$ cat config.mk
export PLATFORM = ihp-sg13g2
export DESIGN_NAME = serial_subtractor_flat
export DESIGN_NICKNAME = d
export VERILOG_FILES = /design/src/rtl/serial_subtractor_pkg.sv /design/src/rtl/serial_subtractor_if.sv /design/src/rtl/serial_subtractor_fs_cell.sv /design/src/rtl/serial_subtractor.sv /design/src/flat_wrapper.sv
export SDC_FILE = /design/constraint.sdc
export NUM_CORES = 1
export LEC_CHECK = 0
export BUFFER_PORTS_ARGS = -buffer_cell sg13g2_buf_2
export CAP_MARGIN = 20
export CORE_MARGIN = 17
export CORE_UTILIZATION = 50
export CTS_CLUSTER_DIAMETER = 30
export DETAILED_ROUTE_END_ITERATION = 8
export GPL_ROUTABILITY_DRIVEN = 1
export PLACE_DENSITY = 0.75
export SLEW_MARGIN = 30
export SYNTH_ARGS = -nofsm -noshare
export SYNTH_HDL_FRONTEND = slang
export SYNTH_SLANG_ARGS = --single-unit
$ cat constraint.sdc
create_clock -name clk -period 3.15 [get_ports clk]
set_input_delay 0.945 -clock clk [delete_from_list [all_inputs] [get_ports clk]]
set_output_delay 0.945 -clock clk [all_outputs]
set_load 0.005 [all_outputs]
$ cat src/rtl/serial_subtractor_pkg.sv
`default_nettype none
// ============================================================================
// Module   : serial_sub_pkg
// Purpose  : Shared types and constants for the bit-serial subtractor.
// Revision : 1.0 - initial release
// ============================================================================
package serial_sub_pkg;

    localparam int c_default_width = 8;

    typedef enum logic [1:0] {
        IDLE  = 2'd0,
        SHIFT = 2'd1,
        DONE  = 2'd2
    } state_t;

    // Bit counter width: ceil(log2(width)), never below one bit.
    function automatic int cnt_width(input int width);
        return (width > 1) ? $clog2(width) : 1;
    endfunction

endpackage
`default_nettype wire

$ cat src/rtl/serial_subtractor_if.sv
`default_nettype none
// ============================================================================
// Module   : serial_subtractor_if
// Purpose  : Operand/result handshake bundle for serial_subtractor.
// Revision : 1.0 - initial release
// ============================================================================
interface serial_subtractor_if
    import serial_sub_pkg::*;
#(
    parameter int WIDTH = c_default_width
);
    logic             start;
    logic [WIDTH-1:0] a;
    logic [WIDTH-1:0] b;
    logic             busy;
    logic             done;
    logic [WIDTH-1:0] diff;
    logic             borrow_out;

    modport master (output start, a, b, input  busy, done, diff, borrow_out);
    modport slave  (input  start, a, b, output busy, done, diff, borrow_out);
endinterface
`default_nettype wire

$ cat src/rtl/serial_subtractor_fs_cell.sv
`default_nettype none
// ============================================================================
// Module   : half_subtractor / fs_cell
// Purpose  : Single-bit half subtractor and the full subtractor built from two.
// Revision : 1.0 - initial release
// ============================================================================
module half_subtractor (
    input  wire logic a,
    input  wire logic b,
    output logic      d,
    output logic      bout
);
    assign d    = a ^ b;
    assign bout = ~a & b;
endmodule

module fs_cell (
    input  wire logic a,
    input  wire logic b,
    input  wire logic bin,
    output logic      d,
    output logic      bout
);
    logic w_d1;
    logic w_b1;
    logic w_b2;

    half_subtractor u_hs_ab (.a(a),    .b(b),   .d(w_d1), .bout(w_b1));
    half_subtractor u_hs_bi (.a(w_d1), .b(bin), .d(d),    .bout(w_b2));

    assign bout = w_b1 | w_b2;
endmodule
`default_nettype wire

$ cat src/rtl/serial_subtractor.sv
`default_nettype none
// ============================================================================
// Module   : serial_subtractor
// Purpose  : LSB-first bit-serial subtractor, one bit per clock, start/busy/done.
// Revision : 1.0 - initial release
// ============================================================================
module serial_subtractor
    import serial_sub_pkg::*;
#(
    parameter int WIDTH = c_default_width
) (
    input  wire logic          clk,
    input  wire logic          rst,
    serial_subtractor_if.slave bus
);
    localparam int CW = cnt_width(WIDTH);

    state_t           r_state;
    state_t           w_state_next;
    logic [CW-1:0]    r_cnt;
    logic [WIDTH-1:0] r_a;
    logic [WIDTH-1:0] r_b;
    logic [WIDTH-1:0] r_res;
    logic [WIDTH-1:0] r_diff;
    logic             r_bin;
    logic             r_borrow_out;
    logic             w_d;
    logic             w_bout;
    logic             w_accept;
    logic             w_last;
    logic [WIDTH:0]   w_res_cat;
    logic [WIDTH-1:0] w_res_next;

    // The DONE cycle doubles as an accept slot so a held start yields WIDTH+1 cycles/op.
    assign w_accept   = bus.start && ((r_state == IDLE) || (r_state == DONE));
    assign w_last     = (r_state == SHIFT) && (r_cnt == CW'(WIDTH - 1));
    assign w_res_cat  = {w_d, r_res};
    assign w_res_next = w_res_cat[WIDTH:1];

    fs_cell u_cell (
        .a    (r_a[0]),
        .b    (r_b[0]),
        .bin  (r_bin),
        .d    (w_d),
        .bout (w_bout)
    );

    always_ff @(posedge clk or posedge rst) begin
        if (rst) r_state <= IDLE;
        else     r_state <= w_state_next;
    end

    always_comb begin
        w_state_next = r_state;
        case (r_state)
            IDLE:    if (bus.start) w_state_next = SHIFT;
            SHIFT:   if (w_last)    w_state_next = DONE;
            DONE:    w_state_next = bus.start ? SHIFT : IDLE;
            default: w_state_next = IDLE;
        endcase
    end

    always_ff @(posedge clk or posedge rst) begin
        if (rst) begin
            r_cnt        <= '0;
            r_a          <= '0;
            r_b          <= '0;
            r_res        <= '0;
            r_bin        <= 1'b0;
            r_diff       <= '0;
            r_borrow_out <= 1'b0;
        end else if (w_accept) begin
            r_cnt <= '0;
            r_a   <= bus.a;
            r_b   <= bus.b;
            r_res <= '0;
            r_bin <= 1'b0;
        end else if (r_state == SHIFT) begin
            r_a   <= r_a >> 1;
            r_b   <= r_b >> 1;
            r_res <= w_res_next;
            r_bin <= w_bout;
            if (w_last) begin
                r_diff       <= w_res_next;
                r_borrow_out <= w_bout;
            end else begin
                r_cnt <= r_cnt + 1'b1;
            end
        end
    end

    assign bus.busy       = (r_state == SHIFT);
    assign bus.done       = (r_state == DONE);
    assign bus.diff       = r_diff;
    assign bus.borrow_out = r_borrow_out;

endmodule
`default_nettype wire
$ cat src/flat_wrapper.sv
// flat-port wrapper written by rule: the top's interface ports become plain ports
module serial_subtractor_flat import serial_sub_pkg::*;
#(
    parameter int WIDTH = c_default_width
)
  (clk, rst, bus_start, bus_a, bus_b, bus_busy, bus_done, bus_diff, bus_borrow_out);
  serial_subtractor_if #(.WIDTH(WIDTH)) bus_i ();
  input  wire logic clk;
  input  wire logic rst;
  input wire logic [$bits(bus_i.start)-1:0] bus_start;
  input wire logic [$bits(bus_i.a)-1:0] bus_a;
  input wire logic [$bits(bus_i.b)-1:0] bus_b;
  output wire logic [$bits(bus_i.busy)-1:0] bus_busy;
  output wire logic [$bits(bus_i.done)-1:0] bus_done;
  output wire logic [$bits(bus_i.diff)-1:0] bus_diff;
  output wire logic [$bits(bus_i.borrow_out)-1:0] bus_borrow_out;
  assign bus_i.start = bus_start;
  assign bus_i.a = bus_a;
  assign bus_i.b = bus_b;
  assign bus_busy = bus_i.busy;
  assign bus_done = bus_i.done;
  assign bus_diff = bus_i.diff;
  assign bus_borrow_out = bus_i.borrow_out;
  serial_subtractor #(.WIDTH(WIDTH)) u_core (.clk(clk), .rst(rst), .bus(bus_i));
endmodule
[After elaboration in Yosys (flattened, before gate mapping)]
Cells that the tools add are included.
Operators by class
  add/subtract/negate cells: 1
  equality and inequality tests: 6
  mux-type cells: 15
  bitwise logic cells: 8
  reduce and logical (&&, ||, !) cells: 8
Operators with widths (count)
  $mux 8: 6
  $mux 3: 3
  $pmux 2 s3: 1
  $mux 2: 2
  $ne 2x1->1 const B: 2
  $reduce_and 2->1: 2
  $add 3x1->3 const B: 1
  $eq 3x3->1 const B: 1
  $mux 1: 3
  $not 1->1: 3
  $reduce_and 3->1: 1
  $and 1x1->1: 2
  $eq 2x1->1 const B: 1
  $eq 2x2->1 const B: 1
  $logic_and 1x1->1: 2
  $logic_not 2->1: 1
  $ne 2x2->1 const B: 1
  $reduce_bool 2->1: 1
  $xor 1x1->1: 2
  $logic_or 1x1->1: 1
  $or 1x1->1: 1
Word-level totals
  bits in registers: 39
  logic and storage cells: 46

[Depth between registers and ports, before layout]
Gate-level depths: netlist of the first run.
  word-level depth: 6
  mapped depth: 5

[Hierarchy]
From an unflattened synthesis of the first run, not the netlist that was laid out.
Second synthesis, totals
  cells, all modules: 152
  area, all modules: 3064.0 sq um
By module, submodules not included
  serial_subtractor: times used 1, cells an instance 147, area an instance 3007.8 sq um
  half_subtractor: times used 2, cells an instance 2, area an instance 23.6 sq um
  fs_cell: times used 1, cells an instance 1, area an instance 9.1 sq um

[Least setup slack after synthesis of the first run]
OpenSTA, ideal clock, no wires.
  path type: input to register
  start point: input port bus_start
  end point: register u_core.r_a[3]
  library setup time: 126 ps
  arrival time: 1383 ps
  required time: 3024 ps
  setup slack: 1641 ps
  stages: 5
  path through: nor2b_1 > buf_2 > buf_2 > a22oi_1 > o21ai_1
Between the ends
  longest elaborated chain between the ends: 2
  elaborated cells on any way between the ends: 3
  classes of those cells: 1 x mux; 2 x reduce/logical
RTL lines
  start, declared: RTL line flat_wrapper.sv:10  | input wire logic [$bits(bus_i.start)-1:0] bus_start;
  $logic_and 1x1->1 (*): RTL line serial_subtractor.sv:35  | assign w_accept = bus.start && ((r_state == IDLE) || (r_state == DONE));
  $mux 8 or $reduce_bool 2->1 (tied branches)
  end signal, assigned: RTL line serial_subtractor.sv:74  | r_a <= bus.a;
  end signal, assigned: RTL line serial_subtractor.sv:79  | r_a <= r_a >> 1;
  end, declared: RTL line serial_subtractor.sv:21  | logic [WIDTH-1:0] r_a;
Mark *: on every way between the ends. The rest lies on a longest branch, timed or not.
A chain may end at the register's enable or synchronous reset.

[Worst setup path after layout of the first run]
  start point: input port bus_start
  end point: register u_core.r_b[1]
Between the ends
  longest elaborated chain between the ends: 2
  elaborated cells on any way between the ends: 3
  classes of those cells: 1 x mux; 2 x reduce/logical
RTL lines
  $logic_and 1x1->1 (*): RTL line serial_subtractor.sv:35
  $mux 8 or $reduce_bool 2->1 (tied branches)
  end signal, assigned: RTL line serial_subtractor.sv:75  | r_b <= bus.b;
  end signal, assigned: RTL line serial_subtractor.sv:80  | r_b <= r_b >> 1;
  end, declared: RTL line serial_subtractor.sv:22  | logic [WIDTH-1:0] r_b;
Marks and branches as above.

==> key figures, run 1 <==
Worst setup path
  • Critical Path Fanout Max: 8
  • Crit. End Element: flip-flop
  • Worst Path Class, Setup: in2reg
  • CP startpoint kind: input port
  • Worst flop-to-flop path startpoint: u_core.r_state[0]
  • Launch point of the worst path: bus_start
  • Critical path arrival: 1.83 ns
  • Critical path required time: 3.24 ns

Timing
  • Setup repair after global routing missed its margin: false
  • Worst clock skew on the final layout: 0.00492 ns
  • Transition at the pin with the smallest max-transition slack: 0.312 ns
  • FMAX: 575 MHz
  • Worst relative slew slack: 87.5%
  • Tcrit/Tclk final: 55.2%
  • Max-slew violations: 0
  • Final Hold Vio Count: 0
  • Period minus WS final: 1.74 ns
  • Pins over their fanout limit: 0
  • Smallest setup slack after layout: 1.41 ns
  • Total negative slack for setup checks: 0 ns
  • Setup violation total in the final timing report: 0

Cells and area
  • Ant diodes: 0
  • Number of inserted filler cells in the final layout: 274
  • Layout overhead on the synthesized area: 13.6%
  • Fraction of final layout cells sized beyond drive strength 1: 21.9%
  • Post-layout net count: 211
  • Finished Layout Cells: 192

Detailed routing
  • Overall routed net length: 4.62 mm
  • Initial DRC count: 93
  • DR pass1 iterations: 4
  • Topmost layer with routed signal wires: Metal4
  • DRC violation count after routing: 0
  • Average detailed-routed wire length per instance: 24.1 um
  • DR WL Metal4: 81 um
  • Total via count in the routed design: 1156
  • Via-per-instance ratio: 6.02
  • Amount of wire on Metal3 after detailed routing: 1.96 mm
  • DRT Metal2 WL: 2.58 mm
  • Post-DRT Antenna Nets: 0

Yosys
  • Cell area after technology mapping: 2950 um^2
  • Distinct cell type count after synthesis: 22
  • Flop and latch count out of synthesis: 38
  • Register area share after synthesis: 63.1%
  • Synth Area per Inst: 20.3 um^2
  • Syn nets: 164
  • Synth warnings: 1
  • Count of mapped cells out of synthesis: 145

CTS
  • Clock sink total: 38
  • Post-CTS clock slew at the launch and capture registers of the worst setup and hold paths: 0.04 ns
  • Post-CTS repair timing setup buffer count: 0
  • CTS max path bufs: 2
  • TritonCTS Buffers: 9
  • Root Buffer Master: sg13g2_buf_4
  • Post-CTS resize count: 0
  • Worst-skew pair later-pin latency: 0.22 ns
  • CTS Hold Buffers Added: 0
  • TritonCTS clock tree: done
  • H-tree level count: 3

Power and ir drop
  • P_leak: 0.153 uW
  • Net switching power: 397 uW
  • Fraction of power spent switching nets: 24.2%
  • P per Cell Area: 489 nW/um^2
  • Worst IR Drop VDD: 0.00396 V
  • Overall power: 1640 uW
  • Cell Int Power: 1240 uW
  • Relative contribution of combinational cells to total power: 24.3%
  • Relative contribution of sequential cells to total power: 62.7%
  • Clock share of power: 13.0%

Hold path
  • Worst min-delay path category: reg2reg
  • Start point of the worst hold path: u_core.r_res[3]

Floorplan
  • Width of the die: 111 um
  • Die footprint: 12300 um^2
  • Ports: 30
  • Number of placement rows: 19
  • Core Footprint: 5480 um^2
  • Well tap count: 0
  • Overall die height: 111 um
  • Effective utilization at floorplan: 53.8%

GRT
  • Pin count of the biggest net entering global routing: 9
  • Tot GR Track Use: 5.69%
  • First-pass GRT wire length: 7.53 mm
  • Global route overflow: 0
  • Vias in the first global route: 1216
  • Number of antenna violations at the first check in global routing: 0

Place
  • Worst setup timing slack at the placement stage: 1.19 ns
  • Count of buffers from port buffering: 29
  • Placed cells: 181
  • Gp weighted congestion: 0.504
  • Estimated wirelength of the detail-placed design: 3.56 mm

Job
  • Max Cap Viol: 0

Outcome
  • Run status: complete, no violations
through the flow:
step	hold WS, ns	area [um^2]	utilization [%]
detailed placement	0.292	3210	58.5
floorplan	0.266	2950	-
global placement	0.281	3210	58.5
CTS	0.303	3350	61.1
finish	0.301	3350	61.1
global route	0.318	3350	61.1
path summary, 6_finish.rpt:
kind | end | slack [ns] | depth (start not counted)
max | u_core.r_b[1] | 1.41 | 6
min | u_core.r_res[3] | 0.30 | 2
max reg2reg | u_core.r_b[1] | 2.02 | 5
min reg2reg | u_core.r_res[3] | 0.30 | 2
max in group asynchronous | u_core.r_a[6] | 1.59 | 4
min in group asynchronous | u_core.bus.diff[4] | 1.00 | 2
worst max-delay path, cell delays in order:
cell and delay [ns]:
sg13g2_buf_2 0.06, sg13g2_nor2b_1 0.29, sg13g2_buf_1 0.18, sg13g2_buf_1 0.18
sg13g2_a22oi_1 0.12, sg13g2_o21ai_1 0.05
flip-flops by register name (all words and copies together), names as in the netlist:
name / count
u_core.r_res: 7
u_core.bus.borrow_out: 1
u_core.bus.diff: 8
u_core.r_b: 8
u_core.r_cnt: 3
u_core.r_a: 8
u_core.r_bin: 1
u_core.r_state: 2
final cells by class:
cell class	count	area (um^2)	share of cell area, %
clock buffers	9	131	3.90
clock inverters	2	10.9	0.325
inverters	22	125	3.74
multi-input cells	78	856	25.6
flip-flops and latches	38	1860	55.6
repair buffers	43	365	10.9
power by group through the flow:
| stage | registers (uW) | logic (uW) | clock network (uW) |
|---|---|---|---|
| 2_1_floorplan | 1020 | 317 | 0 |
| 3_3_place_gp | 1030 | 386 | 0 |
| 3_5_place_dp | 1040 | 401 | 0 |
| 4_1_cts | 1030 | 401 | 217 |
| 5_1_grt | 1050 | 451 | 240 |
| 6_report | 1030 | 398 | 213 |
placed cells by master (no fill, tap or decap), types with 3 or more instances in the layout:
cell and count:
sg13g2_o21ai_1 24, sg13g2_a22oi_1 14, sg13g2_nand2_1 7, sg13g2_dfrbpq_1 38
sg13g2_mux2_1 10, sg13g2_a21oi_1 3, sg13g2_buf_1 14, sg13g2_inv_1 23
sg13g2_nand3_1 4, sg13g2_buf_2 29, sg13g2_buf_4 9, sg13g2_and3_1 3
cell usage after synthesis:
cell type / instances / area (um^2)
sg13g2_buf_2: 3 / 27.2
sg13g2_nor2b_1: 2 / 18.1
sg13g2_nand2_1: 7 / 50.8
sg13g2_nor2_1: 1 / 7.26
sg13g2_and4_1: 1 / 14.5
sg13g2_buf_8: 3 / 70.8
sg13g2_inv_1: 21 / 114
sg13g2_a22oi_1: 14 / 152
sg13g2_mux2_1: 10 / 181
sg13g2_a21oi_1: 3 / 27.2
sg13g2_nand3_1: 4 / 36.3
sg13g2_nor3_1: 1 / 9.07
sg13g2_nand2b_2: 2 / 29.0
sg13g2_and3_1: 3 / 38.1
sg13g2_nand2_2: 1 / 10.9
sg13g2_and2_1: 1 / 9.07
sg13g2_a21o_1: 2 / 25.4
sg13g2_inv_4: 1 / 10.9
sg13g2_o21ai_1: 24 / 218
sg13g2_xnor2_1: 2 / 29.0
sg13g2_dfrbpq_1: 38 / 1860
sg13g2_buf_1: 1 / 7.26
per-layer routing:
layer | up-vias | GRT usage [%]
Metal1 | 618 | -
Metal2 | 520 | 15.3
Metal3 | 18 | 8.33
Metal4 | 0 | 0
Metal5 | - | 0
cell families (layout without fill, tap and decap cells):
group                     after synthesis  after routing  share of synthesized area [%]
DFF                                    38             38                           63.1
buffers and inverters                  29             76                           7.82
and+or+nand+nor                        23             23                           7.57
muxes                                  10             10                           6.15
xor gates and xnor gates                2              2                          0.985
AOI/OAI and AO/OA                      43             43                           14.3
No activity file was read; power rests on OpenSTA's default activity.
==> run 2, diff against run 1 <==
--- a/config.mk
+++ b/config.mk
@@ -8,11 +8,11 @@
 export BUFFER_PORTS_ARGS = -buffer_cell sg13g2_buf_2
 export CAP_MARGIN = 20
 export CORE_MARGIN = 17
-export CORE_UTILIZATION = 50
+export CORE_UTILIZATION = 49
 export CTS_CLUSTER_DIAMETER = 30
 export DETAILED_ROUTE_END_ITERATION = 8
 export GPL_ROUTABILITY_DRIVEN = 1
-export PLACE_DENSITY = 0.75
+export PLACE_DENSITY = 0.76
 export SLEW_MARGIN = 30
 export SYNTH_ARGS = -nofsm -noshare
 export SYNTH_HDL_FRONTEND = slang
==> constraint.sdc (replaced) <==
create_clock -name clk -period 1.51 [get_ports clk]
set_input_delay 0.453 -clock clk [delete_from_list [all_inputs] [get_ports clk]]
set_output_delay 0.453 -clock clk [all_outputs]
set_load 0.005 [all_outputs]
==> run 2 against run 1 <==
Routed wire length down 0.26%; global-route usage down 0.095 points; critical path depth down 3; die area up 1.4%; flip-flop and latch count unchanged.
==> key figures, run 2 (synthesis results as in run 1) <==
Place
  • Gp weighted congestion: 0.488
  • Estimated wirelength of the detail-placed design: 3.48 mm
  • Placed standard-cell area: 3260 um^2
  • Count of buffers from port buffering: 29

Timing
  • Period minus WS final: 1.17 ns
  • FMAX: 852 MHz
  • Worst clock skew on the final layout: 0.00403 ns
  • Worst relative slew slack: 86.2%
  • Tcrit/Tclk final: 77.7%
  • Max-slew violations: 0
  • Transition at the pin with the smallest max-transition slack: 0.346 ns
  • Setup repair after global routing missed its margin: false
  • Setup violation total in the final timing report: 0
  • Total negative slack for setup checks: 0 ns
  • Final Hold Vio Count: 0
  • Pins over their fanout limit: 0

Floorplan
  • Well tap count: 0
  • Die footprint: 12400 um^2
  • Ports: 30
  • Number of placement rows: 20
  • Overall die height: 112 um
  • Core Footprint: 5840 um^2
  • Width of the die: 112 um
  • Effective utilization at floorplan: 50.5%

CTS
  • TritonCTS Buffers: 9
  • Post-CTS repair timing setup buffer count: 0
  • Worst-skew pair later-pin latency: 0.22 ns
  • H-tree level count: 3
  • Post-CTS clock slew at the launch and capture registers of the worst setup and hold paths: 0.04 ns
  • Post-CTS resize count: 0
  • CTS Hold Buffers Added: 0
  • TritonCTS clock tree: done
  • Clock sink total: 38
  • CTS max path bufs: 2
  • Root Buffer Master: sg13g2_buf_4

Worst setup path
  • Cell type of the slowest stage on the worst timing path: sg13g2_dfrbpq_1
  • Critical path arrival: 0.72 ns
  • Crit path cell chain: nand2b_2 > inv_4 > buf_2
  • Register-to-Register Setup Slack: 0.43 ns
  • CP bufs+invs: 2
  • Critical Path Fanout Max: 8
  • Critical path required time: 1.06 ns
  • Crit. End Element: output port
  • Worst Path Class, Setup: reg2out
  • Max incr delay on CP: 0.22 ns
  • CP startpoint kind: flip-flop
  • Family with the most delay on the worst path: flip-flops

GRT
  • Vias in the first global route: 1274
  • Number of antenna violations at the first check in global routing: 0
  • Pin count of the biggest net entering global routing: 9
  • Tot GR Track Use: 5.60%
  • First-pass GRT wire length: 7.65 mm
  • Global route overflow: 0

Hold path
  • Worst min-delay path category: reg2reg

Job
  • Max Cap Viol: 0

Power and ir drop
  • Overall power: 3450 uW
  • P_leak: 0.171 uW
  • Worst IR Drop VDD: 0.00648 V
  • P per Cell Area: 1020 nW/um^2

Detailed routing
  • DRC violation count after routing: 0
  • DR pass1 iterations: 4
  • Post-DRT Antenna Nets: 0
  • Initial DRC count: 34
  • Overall routed net length: 4.61 mm
  • Via-per-instance ratio: 5.96
  • Average detailed-routed wire length per instance: 23.7 um
  • Total via count in the routed design: 1156

Cells and area
  • Commonest cells after routing, fill and taps aside: sg13g2_dfrbpq_1 (38), sg13g2_buf_2 (29), sg13g2_o21ai_1 (24)
  • Post-layout net count: 213
  • Final instance area: 3400 um^2
  • Layout overhead on the synthesized area: 15.2%
  • Final core utilization: 58.1%
  • Fraction of final layout cells sized beyond drive strength 1: 22.7%
  • Ant diodes: 0
  • Most frequent standard cell in the layout excluding fill and tap cells: sg13g2_dfrbpq_1

Outcome
  • Run status: complete, no violations
run 2: metal layers:
metal | wire length (um) | vias to the layer above | GRT usage (%)
Metal4 | 53 | 0 | 0
Metal5 | 0 | - | 0
Metal1 | - | 629 | -
Metal3 | 2110 | 9 | 9.29
Metal2 | 2450 | 518 | 13.6
run 2: final timing paths:
path | start | end | cells after the start
setup / recovery | u_core.r_state[0] | bus_busy | 3
hold / removal | u_core.r_res[1] | u_core.r_res[1] | 2
setup reg to reg | u_core.r_state[0] | u_core.bus.diff[1] | 5
hold reg to reg | u_core.r_res[1] | u_core.r_res[1] | 2
max in group asynchronous | rst | u_core.r_state[1] | 3
min in group asynchronous | rst | u_core.r_state[0] | 2
run 2: cell type report:
| cell class | instances | area (um^2) |
|---|---|---|
| timing repair buffer | 45 | 412 |
| sequential | 38 | 1860 |
| multi-input combinational | 78 | 856 |
| clock inverter | 2 | 10.9 |
| fill | 319 | 2450 |
| clock buffer | 9 | 131 |
| inverter | 22 | 125 |
run 2: metrics by stage:
| step | hold slack [ns] | instances | setup WS [ns] |
|---|---|---|---|
| after floorplan | 0.266 | 145 | 0.188 |
| after global placement | 0.282 | 183 | 0.255 |
| after detailed placement | 0.287 | 183 | 0.240 |
| after CTS | 0.298 | 194 | 0.317 |
| after global routing | 0.317 | 194 | 0.250 |
| final | 0.299 | 194 | 0.337 |
run 2: tightest hold or removal path, cell delays in order, from the launching register on:
cell and delay [ns]:
sg13g2_dfrbpq_1 0.18, sg13g2_nand3_1 0.04, sg13g2_o21ai_1 0.04
run 2: power by group:
group / switching [uW] / internal, uW
combinational: 453 / 414
sequential: 168 / 1980
clock: 214 / 222
total: 834 / 2620
==> run 3, diff against run 2 <==
==> constraint.sdc (replaced) <==
create_clock -name clk -period 1 [get_ports clk]
set_input_delay 0.3 -clock clk [delete_from_list [all_inputs] [get_ports clk]]
set_output_delay 0.3 -clock clk [all_outputs]
set_load 0.005 [all_outputs]
==> run 3 against run 2 <==
Clock power increased by 53%; total power is 53% higher; sequential share of layout area decreased by 0.81 points; clock-buffer cell count unchanged; die area is the same; register-to-register slack worse by 0.37 ns; via count down 0.95%; clock skew up 0.0017 ns; largest power group unchanged; routed wire length rose by 2.5%.
==> key figures, run 3 (synthesis results as in run 1) <==
Floorplan
  • Die footprint: 12400 um^2
  • Overall die height: 112 um
  • Width of the die: 112 um
  • Well tap count: 0
  • Core Footprint: 5840 um^2
  • Effective utilization at floorplan: 50.5%
  • Number of placement rows: 20
  • Ports: 30

Detailed routing
  • Average detailed-routed wire length per instance: 23.4 um
  • Via-per-instance ratio: 5.67
  • Total via count in the routed design: 1145
  • DR pass1 iterations: 4
  • DRC violation count after routing: 0
  • Overall routed net length: 4.72 mm
  • Initial DRC count: 86
  • Post-DRT Antenna Nets: 0

Worst setup path
  • Crit. End Element: output port
  • Cell type of the slowest stage on the worst timing path: sg13g2_dfrbpq_1
  • Endpoint of the worst register-to-register path: u_core.bus.diff[5]
  • Critical Path Fanout Max: 6
  • Family with the most delay on the worst path: flip-flops
  • Critical path arrival: 0.64 ns
  • Worst flop-to-flop path startpoint: u_core.r_cnt[1]
  • Worst Path Class, Setup: reg2out
  • Crit path cell chain: nand2b_2 > inv_4 > buf_2
  • Register-to-Register Setup Slack: 0.06 ns
  • Worst-case reg-to-reg path depth: 4
  • Launch point of the worst path: u_core.r_state[1]
  • Critical path required time: 0.70 ns
  • CP startpoint kind: flip-flop
  • CP bufs+invs: 2
  • Max incr delay on CP: 0.18 ns

Timing
  • Worst relative slew slack: 91.1%
  • Period minus WS final: 0.943 ns
  • Total negative slack for setup checks: 0 ns
  • Worst clock skew on the final layout: 0.00568 ns
  • Max-slew violations: 0
  • FMAX: 1060 MHz
  • Final Hold Vio Count: 0
  • Transition at the pin with the smallest max-transition slack: 0.222 ns
  • Setup violation total in the final timing report: 0
  • Setup repair after global routing missed its margin: false
  • Tcrit/Tclk final: 94.3%
  • Pins over their fanout limit: 0

GRT
  • Global route overflow: 0
  • Tot GR Track Use: 5.66%
  • Vias in the first global route: 1310
  • Number of antenna violations at the first check in global routing: 0
  • First-pass GRT wire length: 7.68 mm
  • Pin count of the biggest net entering global routing: 9

Hold path
  • Hold Path Cell Cnt: 3
  • Capture endpoint of the worst hold path: u_core.r_b[7]
  • Worst min-delay path category: in2reg
  • Start point of the worst hold path: bus_b[7]

CTS
  • Post-CTS clock slew at the launch and capture registers of the worst setup and hold paths: 0.04 ns
  • Clock sink total: 38
  • Root Buffer Master: sg13g2_buf_4
  • Worst-skew pair later-pin latency: 0.22 ns
  • TritonCTS Buffers: 9
  • H-tree level count: 3
  • CTS max path bufs: 2
  • TritonCTS clock tree: done

Power and ir drop
  • Relative contribution of sequential cells to total power: 61.2%
  • Overall power: 5280 uW
  • Clock share of power: 12.7%
  • Net switching power: 1280 uW
  • Worst IR Drop VDD: 0.0106 V
  • Relative contribution of combinational cells to total power: 26.1%
  • Cell Int Power: 4000 uW
  • P per Cell Area: 1530 nW/um^2
  • P_leak: 0.169 uW
  • Fraction of power spent switching nets: 24.3%

Cells and area
  • Number of inserted filler cells in the final layout: 309
  • Layout overhead on the synthesized area: 17.0%
  • Commonest cells after routing, fill and taps aside: sg13g2_dfrbpq_1 (37), sg13g2_buf_2 (34), sg13g2_o21ai_1 (24)
  • Post-layout net count: 221
  • Final instance area: 3450 um^2
  • Finished Layout Cells: 202
  • Most frequent standard cell in the layout excluding fill and tap cells: sg13g2_dfrbpq_1
  • Fraction of final layout cells sized beyond drive strength 1: 24.8%
  • Ant diodes: 0

Place
  • Placed standard-cell area: 3280 um^2
  • Gp weighted congestion: 0.487
  • Placed cells: 188
  • Estimated wirelength of the detail-placed design: 3.59 mm
  • Count of buffers from port buffering: 29

Job
  • Max Cap Viol: 0

Outcome
  • Run status: complete, no violations
## run 3: what timing repair did
item | CTS | global route
hold buffers | 0 | 0
setup endpoints to repair | 0 | 7
setup buffers | 0 | 3
gates resized for setup | 0 | 2
## run 3: power groups by stage
stage | registers, uW | logic, uW | clock network (uW)
6_report | 3230 | 1380 | 669
3_5_place_dp | 3250 | 1360 | 0
3_3_place_gp | 3230 | 1280 | 0
5_1_grt | 3290 | 1550 | 751
4_1_cts | 3230 | 1360 | 685
2_1_floorplan | 3200 | 1000 | 0
## run 3: stage by stage
| step | hold WS (ns) | setup WS, ns | utilization, % |
|---|---|---|---|
| floorplan | 0.266 | 0.136 | - |
| global placement | 0.280 | 0.0572 | 56.2 |
| detailed placement | 0.292 | 0.0367 | 56.2 |
| CTS | 0.243 | 0.0211 | 58.6 |
| global route | 0.247 | 0.00300 | 59.1 |
| finish | 0.246 | 0.0574 | 59.1 |
## run 3: routing by layer
metal   global-route usage (%)  vias up  wire (um)
Metal1                       -      638          -
Metal2                    14.7      493       2660
Metal3                    8.71       14       2020
Metal4                       0        0         39
Metal5                       0        -          0
## run 3: area by class of cell
class	instances	area (um^2)	share of cell area [%]
Inverter	22	127	3.68
Sequential cell	38	1860	54.0
Clock buffer	9	131	3.79
Timing Repair Buffer	53	463	13.4
Multi-Input combinational cell	78	856	24.8
Clock inverter	2	10.9	0.315
## run 3: worst reg2reg max path, stage by stage (launching register included)
cell	delay, ns
sg13g2_dfrbpq_1	0.22
sg13g2_and3_1	0.15
sg13g2_and2_1	0.16
sg13g2_buf_8	0.12
sg13g2_mux2_1	0.16
## run 3: worst max path at each step
stage	endpoint	slack (ns)	cells past startpoint
final	bus_busy	0.06	3
after global routing	u_core.bus.diff[5]	0.003	4
after CTS	u_core.r_b[0]	0.02	6
after detailed placement	u_core.r_a[3]	0.04	5
after global placement	u_core.r_b[0]	0.06	5
after floorplan	u_core.r_a[3]	0.14	5
